[src/rtl/vga_timing_pkg.sv]
// Shared VGA timing constants, the scan-phase type and helpers that derive
// axis totals and sync-window bounds from the four per-axis segment lengths.
package vga_timing_pkg;

    localparam int CNT_W = 10;

    localparam int H_VISIBLE_DEF = 640;
    localparam int H_FRONT_DEF   = 16;
    localparam int H_SYNC_DEF    = 96;
    localparam int H_BACK_DEF    = 48;
    localparam int V_VISIBLE_DEF = 480;
    localparam int V_FRONT_DEF   = 10;
    localparam int V_SYNC_DEF    = 2;
    localparam int V_BACK_DEF    = 33;

    typedef enum logic [1:0] {
        VISIBLE = 2'd0,
        FRONT   = 2'd1,
        SYNC    = 2'd2,
        BACK    = 2'd3
    } scan_phase_t;

    function automatic int axis_total(input int vis, input int front, input int sync, input int back);
        return vis + front + sync + back;
    endfunction

    function automatic int sync_start(input int vis, input int front);
        return vis + front;
    endfunction

    function automatic int sync_end(input int vis, input int front, input int sync);
        return vis + front + sync;
    endfunction

endpackage

[src/rtl/vga_axis_counter.sv]
// One raster axis: a wrapping counter with phase decode of both the current
// and the next count, so callers can register flags in step with the count.
module vga_axis_counter
    import vga_timing_pkg::*;
#(
    parameter int VISIBLE_LEN = H_VISIBLE_DEF,
    parameter int FRONT_LEN   = H_FRONT_DEF,
    parameter int SYNC_LEN    = H_SYNC_DEF,
    parameter int BACK_LEN    = H_BACK_DEF
) (
    input  logic             clk,
    input  logic             rst_n,
    input  logic             inc,
    output logic [CNT_W-1:0] count,
    output scan_phase_t      phase,
    output logic             sync_n_nxt,
    output logic             active_nxt,
    output logic             wrap
);

    localparam int TOTAL = axis_total(VISIBLE_LEN, FRONT_LEN, SYNC_LEN, BACK_LEN);
    localparam logic [CNT_W-1:0] LAST        = CNT_W'(TOTAL - 1);
    localparam logic [CNT_W-1:0] FRONT_START = CNT_W'(VISIBLE_LEN);
    localparam logic [CNT_W-1:0] SYNC_START  = CNT_W'(sync_start(VISIBLE_LEN, FRONT_LEN));
    localparam logic [CNT_W-1:0] BACK_START  = CNT_W'(sync_end(VISIBLE_LEN, FRONT_LEN, SYNC_LEN));

    logic [CNT_W-1:0] count_d;
    logic [CNT_W-1:0] count_q;
    scan_phase_t      phase_nxt;

    function automatic scan_phase_t decode_phase(input logic [CNT_W-1:0] c);
        if (c < FRONT_START) return VISIBLE;
        if (c < SYNC_START)  return FRONT;
        if (c < BACK_START)  return SYNC;
        return BACK;
    endfunction

    always_comb begin
        wrap    = inc && (count_q == LAST);
        count_d = count_q;
        if (wrap) begin
            count_d = '0;
        end else if (inc) begin
            count_d = count_q + 1'b1;
        end
        phase_nxt = decode_phase(count_d);
    end

    always_ff @(posedge clk or negedge rst_n) begin
        if (!rst_n) begin
            count_q <= '0;
        end else begin
            count_q <= count_d;
        end
    end

    assign count      = count_q;
    assign phase      = decode_phase(count_q);
    assign sync_n_nxt = (phase_nxt != SYNC);
    assign active_nxt = (phase_nxt == VISIBLE);

endmodule

[src/rtl/vga_timing_gen.sv]
// VGA raster timing: H/V counters, registered active-low syncs and blank, frame
// strobe and frame counter. Define VGA_SYNC_DELAY_EN to delay hs/vs one enabled pixel.
module vga_timing_gen
    import vga_timing_pkg::*;
#(
    parameter int H_VISIBLE = H_VISIBLE_DEF,
    parameter int H_FRONT   = H_FRONT_DEF,
    parameter int H_SYNC    = H_SYNC_DEF,
    parameter int H_BACK    = H_BACK_DEF,
    parameter int V_VISIBLE = V_VISIBLE_DEF,
    parameter int V_FRONT   = V_FRONT_DEF,
    parameter int V_SYNC    = V_SYNC_DEF,
    parameter int V_BACK    = V_BACK_DEF
) (
    input  logic        vga_clk,
    input  logic        reset_n,
    input  logic        pixel_en,
    output logic        hs,
    output logic        vs,
    output logic        blank,
    output logic [9:0]  DrawX,
    output logic [9:0]  DrawY,
    output logic        frame_end,
    output logic [7:0]  frame_count
);

    scan_phase_t h_phase;
    scan_phase_t v_phase;
    logic        h_sync_n_nxt;
    logic        v_sync_n_nxt;
    logic        h_active_nxt;
    logic        v_active_nxt;
    logic        h_wrap;
    logic        v_wrap;

    logic        hs_d, hs_q;
    logic        vs_d, vs_q;
    logic        blank_d, blank_q;
    logic [7:0]  frame_count_d, frame_count_q;

    vga_axis_counter #(
        .VISIBLE_LEN (H_VISIBLE),
        .FRONT_LEN   (H_FRONT),
        .SYNC_LEN    (H_SYNC),
        .BACK_LEN    (H_BACK)
    ) u_h_axis (
        .clk        (vga_clk),
        .rst_n      (reset_n),
        .inc        (pixel_en),
        .count      (DrawX),
        .phase      (h_phase),
        .sync_n_nxt (h_sync_n_nxt),
        .active_nxt (h_active_nxt),
        .wrap       (h_wrap)
    );

    vga_axis_counter #(
        .VISIBLE_LEN (V_VISIBLE),
        .FRONT_LEN   (V_FRONT),
        .SYNC_LEN    (V_SYNC),
        .BACK_LEN    (V_BACK)
    ) u_v_axis (
        .clk        (vga_clk),
        .rst_n      (reset_n),
        .inc        (h_wrap),
        .count      (DrawY),
        .phase      (v_phase),
        .sync_n_nxt (v_sync_n_nxt),
        .active_nxt (v_active_nxt),
        .wrap       (v_wrap)
    );

    // The V wrap fires only on the last pixel of the last line of an enabled cycle.
    assign frame_end = v_wrap;

    // Flags follow the next-state decode when the axis advances, else the current one.
    always_comb begin
        hs_d          = pixel_en ? h_sync_n_nxt : (h_phase != SYNC);
        vs_d          = h_wrap ? v_sync_n_nxt : (v_phase != SYNC);
        blank_d       = pixel_en ? (h_active_nxt && v_active_nxt)
                                 : ((h_phase == VISIBLE) && (v_phase == VISIBLE));
        frame_count_d = frame_count_q + {7'd0, frame_end};
    end

    always_ff @(posedge vga_clk or negedge reset_n) begin
        if (!reset_n) begin
            hs_q          <= 1'b1;
            vs_q          <= 1'b1;
            blank_q       <= 1'b1;
            frame_count_q <= 8'd0;
        end else begin
            hs_q          <= hs_d;
            vs_q          <= vs_d;
            blank_q       <= blank_d;
            frame_count_q <= frame_count_d;
        end
    end

    assign blank       = blank_q;
    assign frame_count = frame_count_q;

`ifdef VGA_SYNC_DELAY_EN
    logic hs_dly_d, hs_dly_q;
    logic vs_dly_d, vs_dly_q;

    // Extra enabled stage lines syncs up with the renderer's registered RGB.
    always_comb begin
        hs_dly_d = pixel_en ? hs_q : hs_dly_q;
        vs_dly_d = pixel_en ? vs_q : vs_dly_q;
    end

    always_ff @(posedge vga_clk or negedge reset_n) begin
        if (!reset_n) begin
            hs_dly_q <= 1'b1;
            vs_dly_q <= 1'b1;
        end else begin
            hs_dly_q <= hs_dly_d;
            vs_dly_q <= vs_dly_d;
        end
    end

    assign hs = hs_dly_q;
    assign vs = vs_dly_q;
`else
    assign hs = hs_q;
    assign vs = vs_q;
`endif

endmodule

[config.mk]
export PLATFORM = ihp-sg13g2
export DESIGN_NAME = vga_timing_gen
export DESIGN_NICKNAME = d
export VERILOG_FILES = /design/src/rtl/vga_timing_pkg.sv /design/src/rtl/vga_axis_counter.sv /design/src/rtl/vga_timing_gen.sv
export SDC_FILE = /design/constraint.sdc
export NUM_CORES = 1
export LEC_CHECK = 0
export ABC_AREA = 1
export BUFFER_PORTS_ARGS = -buffer_cell sg13g2_buf_2
export CAP_MARGIN = 20
export CELL_PAD_IN_SITES_DETAIL_PLACEMENT = 0
export CELL_PAD_IN_SITES_GLOBAL_PLACEMENT = 1
export CORE_MARGIN = 17
export CORE_UTILIZATION = 35
export DETAILED_ROUTE_END_ITERATION = 16
export HOLD_SLACK_MARGIN = 0.02
export PLACE_DENSITY_LB_ADDON = 0.12
export SYNTH_ARGS = -nofsm -noshare
export SYNTH_HDL_FRONTEND = slang
export SYNTH_SLANG_ARGS = --single-unit
[constraint.sdc]
create_clock -name vga_clk -period 3.95 [get_ports vga_clk]
set_input_delay 0.79 -clock vga_clk [delete_from_list [all_inputs] [get_ports vga_clk]]
set_output_delay 0.79 -clock vga_clk [all_outputs]
set_load 0.02 [all_outputs]
==> metrics.md, run 1 <==
| Metric | Value |
|---|---|
| Number of routed nets with antenna violations | `0` |
| Ranking of synthesized cells by area | `dfrbpq_1 56%, nand2_1 6.5%, nand3_1 5.7%` |
| Largest net degree at the start of global routing | `9` |
| Worst Tran Pin Value | `0.259 ns` |
| Syn avg cell area | `16.2 um2` |
| Synth area leader | `dfrbpq_1` |
| PD cells | `230 mW/mm2` |
| Most common cell in the netlist | `dfrbpq_1` |
| WL Metal3 | `2320 um` |
| DR WL/cell | `22.5 um` |
| Die Wd | `122 um` |
| Synth top area share | `0.565` |
| Post-CTS setup buffer count | `0` |
| Final Setup Violations | `0` |
| Post-DP HPWL | `3770 um` |
| DRC | `0` |
| Mean number of vias per cell | `5.55` |
| Ant. Diodes | `0` |
| DR iter-0 viols | `30` |
| Fmax | `400 MHz` |
| Flop pwr share | `0.658` |
| Dominant synthesized flop cell | `dfrbpq_1` |
| DIE AREA | `0.0148 mm2` |
| Comb power frac | `0.125` |
| # IOs | `35` |
| Row cnt | `22` |
| CP max FO | `8` |
| CTS max path bufs | `2` |
| Syn Inst Count | `166` |
| Final hold vios | `0` |
| Grt ovf | `0` |
| Max-fanout violation count | `0` |
| CP arrival | `1.71 ns` |
| Max-cap violations | `0` |
| Top sig layer | `Metal4` |
| WL final | `4820 um` |
| Compound-gate portion of the synthesized area | `0.0263` |
| Simple-gate area share of the yosys netlist | `0.284` |
| RePlAce Congestion | `0.470` |
| Yosys warns | `1` |
| Initial antenna violation count | `0` |
| Status | `completed` |
| Tcrit/Tclk final | `0.632` |
| Sw frac | `0.199` |
| Leakage | `266 nW` |
| Post-Syn Nets | `169` |
| Post-synth top cells | `31 x dfrbpq_1, 27 x inv_1, 24 x nand2_1, 19 x nor2_1, 17 x nand3_1` |
| Tot GR Track Use | `0.0500` |
| Clock-pin slew on the worst setup and hold paths | `0.04 ns` |
| XOR/XNOR Fraction of Synth Area | `0.0702` |
| CTS tree | `done` |
| Vias in the first global route | `1,263` |
| Layout Nets | `218` |
| Clock H-tree levels | `3` |
| Synth-to-Final Area Change | `17.6%` |
| Metal4 WL | `135 um` |
| Resized cells post-CTS | `0` |
| Mapped Area | `0.00269 mm2` |
| Initial core utilization | `0.370` |
| Skew final | `0.00298 ns` |
| Routed vias | `1,187` |
| Worst setup EP type | `primary output` |
| Req. time, crit path | `3.16 ns` |
| Port Buffer Count | `34` |
| Hold WC Path Type | `reg2reg` |
| Power share of the clock group | `0.216` |
| Metal2 wire length | `2370 um` |
| Unrepaired setup endpoints after global routing | `false` |
| Clock Tree Root | `buf_4` |
| # fillers | `465` |
| Largest family of logic cells by synthesized area | `simple AND/OR/NAND/NOR gates` |
| Pint | `0.582 mW` |
| Sw Pwr | `0.145 mW` |
| Tot Pwr | `0.727 mW` |
| Critical Path Source Type | `input port` |
| Core Footprint | `0.00726 mm2` |
| Chip Height | `122 um` |
| Fin. max-slew vios | `0` |
| First-pass DRT Iterations | `4` |
| Peak supply drop | `1060 uV` |
| First-pass GRT wire length | `7700 um` |
| Well Taps | `0` |
| Mux cell area share after synthesis | `0` |
| Final setup TNS | `0 ns` |
| Critical path class | `in2out` |
| Min cycle time layout | `2.50 ns` |
| CTS buffer count | `9` |
| Cts hold-fix bufs | `0` |
| Ratio of cells with drive above 1 in the final layout | `0.234` |
| Sequential area share after synthesis | `0.565` |
| Clock sinks | `31` |
| Post-synth cell types | `23` |
| Number of synthesized register bits | `31` |
| Worst slew margin relative to its limit | `0.897` |
| Latest clock arrival within the worst-skew pair | `0.22 ns` |
==> per-stage QoR <==
step	area (um2)	setup slack (ns)	utilization	instances	hold slack [ns]
floorplan	2690	1.71	-	166	0.326
global placement	3030	1.50	0.417	204	0.284
detailed placement	3030	1.46	0.417	204	0.285
CTS	3160	1.45	0.435	214	0.297
global route	3160	1.32	0.435	214	0.307
finish	3160	1.45	0.435	214	0.292
==> state kept, by name, indices dropped and copies added (netlist names) <==
name / count
blank: 1
frame_count: 8
hs: 1
u_h_axis.count: 10
u_v_axis.count: 10
vs: 1
==> cells in the final DEF, fill, tap and decap left out <==
cell type / count
nor4_1: 2
and2_1: 1
nor3_1: 3
xnor2_1: 6
or2_1: 1
a21oi_1: 2
nand2_2: 2
xor2_1: 7
a21o_1: 1
nand4_1: 5
nand2b_1: 3
inv_1: 28
o21ai_1: 2
nand2_1: 24
nor2_1: 19
nor2_2: 1
buf_2: 34
buf_1: 4
dfrbpq_1: 31
nor3_2: 2
nand3b_1: 1
buf_4: 9
nor2b_2: 2
nand3_1: 17
a22oi_1: 2
nor2b_1: 5
==> worst paths after layout <==
kind	startpoint	to	slack [ns]	cells after the start
worst min register to register	u_h_axis.count[1]	u_h_axis.count[1]	0.29	1
min in group asynchronous	reset_n	u_v_axis.count[8]	0.79	1
worst min-delay path	u_h_axis.count[1]	u_h_axis.count[1]	0.29	1
max in group asynchronous	reset_n	u_h_axis.count[0]	2.66	3
worst max-delay path	pixel_en	frame_end	1.45	8
worst max register to register	u_h_axis.count[0]	frame_count[7]	2.38	10
==> final cells by class <==
class                           count  area [um2]  share of cell area
Clock buffer                        9         131              0.0413
Inverter                           27         147              0.0465
Timing Repair Buffer               38         337               0.107
Sequential cell                    31        1520               0.480
Clock inverter                      1        5.44             0.00172
Multi-Input combinational cell    108        1020               0.324
==> power by group through the flow <==
stage / logic, mW / registers, mW / clock network [mW]
after floorplan: 0.0370 / 0.498 / 0
after global placement: 0.0925 / 0.483 / 0
after detailed placement: 0.0921 / 0.484 / 0
after CTS: 0.0926 / 0.479 / 0.163
after global routing: 0.0979 / 0.482 / 0.178
final: 0.0912 / 0.479 / 0.157
==> layer usage <==
metal | GRT usage | vias up
Metal4 | 0 | 0
Metal1 | - | 653
Metal5 | 0 | -
Metal2 | 0.119 | 515
Metal3 | 0.0850 | 19
==> critical path: stages <==
cell,delay [ns]
buf_2,0.06
nand2_2,0.06
nor2b_2,0.10
nand2_2,0.07
nor2_2,0.15
inv_1,0.16
nor2b_1,0.17
buf_2,0.15
==> kinds of logic (layout without fill, tap and decap cells) <==
logic type	Yosys count	in the layout
AO/OA/AOI/OAI	7	7
buffers and inverters	27	75
flip-flops	31	31
AND/OR/NAND/NOR	88	88
XOR/XNOR	13	13
Note: power is estimated with default switching activity, not from simulation.
==> run 2, diff against run 1 <==
Clock period 3.95 ns to 2.5 ns, I/O delays scaled along.
==> metrics.md, run 2 (same netlist as run 1, synthesis figures left out) <==
| Metric | Value |
|---|---|
| Resized cells post-CTS | `0 (unchanged)` |
| Max-fanout violation count | `0 (unchanged)` |
| DIE AREA | `0.0148 mm2 (unchanged)` |
| Routed vias | `1,163 (-2.0%)` |
| CTS max path bufs | `2 (unchanged)` |
| Grt ovf | `0 (unchanged)` |
| First-pass GRT wire length | `7670 um (-0.36%)` |
| Clock Tree Root | `buf_4` |
| Tot GR Track Use | `0.0487 (-0.00133)` |
| CP arrival | `1.39 ns (-0.32 ns)` |
| Commonest non-fill, non-tap cell in the layout | `buf_2` |
| Final Setup Violations | `0 (unchanged)` |
| DP Cell Count | `204 (unchanged)` |
| Final setup TNS | `0 ns (unchanged)` |
| Initial antenna violation count | `0 (unchanged)` |
| # IOs | `35 (unchanged)` |
| Skew final | `0.00370 ns (+0.000722 ns)` |
| Sw frac | `0.197 (-0.00180)` |
| Fmax | `529 MHz` |
| Comb power frac | `0.123 (-0.002)` |
| Tcrit/Tclk final | `0.756` |
| Post-DP HPWL | `3760 um (-0.34%)` |
| Clock sinks | `31 (unchanged)` |
| Ratio of cells with drive above 1 in the final layout | `0.234 (unchanged)` |
| Die Wd | `122 um (unchanged)` |
| Fin. max-slew vios | `0 (unchanged)` |
| Vias in the first global route | `1,238 (-2.0%)` |
| Post-CTS setup buffer count | `0 (unchanged)` |
| Critical path class | `in2out` |
| RePlAce Congestion | `0.471 (+0.19%)` |
| Pint | `0.919 mW (+58%)` |
| Well Taps | `0 (unchanged)` |
| Most frequent cells in the layout | `34 x buf_2, 31 x dfrbpq_1, 28 x inv_1` |
| Cts hold-fix bufs | `0 (unchanged)` |
| Mean number of vias per cell | `5.43 (-2.0%)` |
| DRC | `0 (unchanged)` |
| Row cnt | `22 (unchanged)` |
| Worst slew margin relative to its limit | `0.894 (-0.00225)` |
| Req. time, crit path | `2.00 ns (-1.16 ns)` |
| Largest net degree at the start of global routing | `9 (unchanged)` |
| # fillers | `470 (+1.1%)` |
| Ant. Diodes | `0 (unchanged)` |
| Worst Tran Pin Value | `0.265 ns (+0.00563 ns)` |
| CTS buffer count | `9 (unchanged)` |
| Power share of the clock group | `0.216 (about the same)` |
| CTS tree | `done` |
| CP max FO | `8 (unchanged)` |
| Synth-to-Final Area Change | `17.6% (unchanged)` |
| Final core utilization | `0.435 (unchanged)` |
| Sw Pwr | `0.226 mW (+56%)` |
| Initial core utilization | `0.370 (unchanged)` |
| Max-cap violations | `0 (unchanged)` |
| DR iter-0 viols | `30 (unchanged)` |
| Status | `completed` |
| Final hold vios | `0 (unchanged)` |
| Core Footprint | `0.00726 mm2 (unchanged)` |
| Latest clock arrival within the worst-skew pair | `0.22 ns (about the same)` |
| First-pass DRT Iterations | `4 (unchanged)` |
| Min cycle time layout | `1.89 ns` |
| Unrepaired setup endpoints after global routing | `false` |
| Layout Nets | `218 (unchanged)` |
| PD cells | `362 mW/mm2 (+58%)` |
| DR WL/cell | `21.8 um (-3.4%)` |
| Clock H-tree levels | `3 (unchanged)` |
| Critical Path Source Type | `input port` |
| Chip Height | `122 um (unchanged)` |
| Flop pwr share | `0.661 (+0.003)` |
| Hold WC Path Type | `reg2reg` |
| Worst setup EP type | `primary output` |
| Number of routed nets with antenna violations | `0 (unchanged)` |
| Post-route insts no fill | `214 (unchanged)` |
| Clock-pin slew on the worst setup and hold paths | `0.04 ns (about the same)` |
| Port Buffer Count | `34 (unchanged)` |
| Peak supply drop | `1390 uV (+31%)` |
| Leakage | `264 nW (-0.60%)` |
| WL final | `4660 um (-3.4%)` |
| Min Hold Slack | `0.299 ns (+0.00632 ns)` |
==> run 2: metrics by stage <==
step,setup WS [ns],area (um2),power [mW]
detailed placement,0.583,3030,0.909
CTS,0.579,3160,1.16
floorplan,0.839,2690,0.846
finish,0.610,3160,1.15
global route,0.459,3160,1.20
global placement,0.623,3030,0.909
==> run 2: worst paths after layout <==
kind	startpoint	to	slack (ns)	depth (start not counted)
max	pixel_en	frame_end	0.61	8
min	u_h_axis.count[0]	u_h_axis.count[0]	0.30	1
min in group asynchronous	reset_n	u_v_axis.count[8]	0.50	1
max in group asynchronous	reset_n	u_h_axis.count[0]	1.52	3
min reg2reg	u_h_axis.count[0]	u_h_axis.count[0]	0.30	1
max reg2reg	u_h_axis.count[0]	frame_count[7]	0.99	10
==> run 2: power groups by stage <==
stage,sequential (mW),combinational (mW),clock (mW)
2_1_floorplan,0.787,0.0585,0
3_3_place_gp,0.763,0.147,0
3_5_place_dp,0.764,0.144,0
4_1_cts,0.757,0.145,0.256
5_1_grt,0.762,0.156,0.281
6_report,0.757,0.141,0.247
==> run 2: area by class of cell <==
type,instances,area [um2],area share
sequential,31,1520,0.480
clock inverter,1,5.44,0.00172
timing repair buffer,38,337,0.107
clock buffer,9,131,0.0413
multi-input combinational,108,1020,0.324
inverter,27,147,0.0465
==> run 2: per-layer routing <==
metal   wire, um  vias up  track usage
Metal1         -      647            -
Metal2      2420      508        0.122
Metal3      2210        8       0.0778
Metal4        30        0            0
Metal5         0        -            0
==> run 2: critical path: stages <==
cell	delay (ns)
buf_2	0.07
nand2_2	0.06
nor2b_2	0.10
nand2_2	0.07
nor2_2	0.14
inv_1	0.15
nor2b_1	0.15
buf_2	0.14
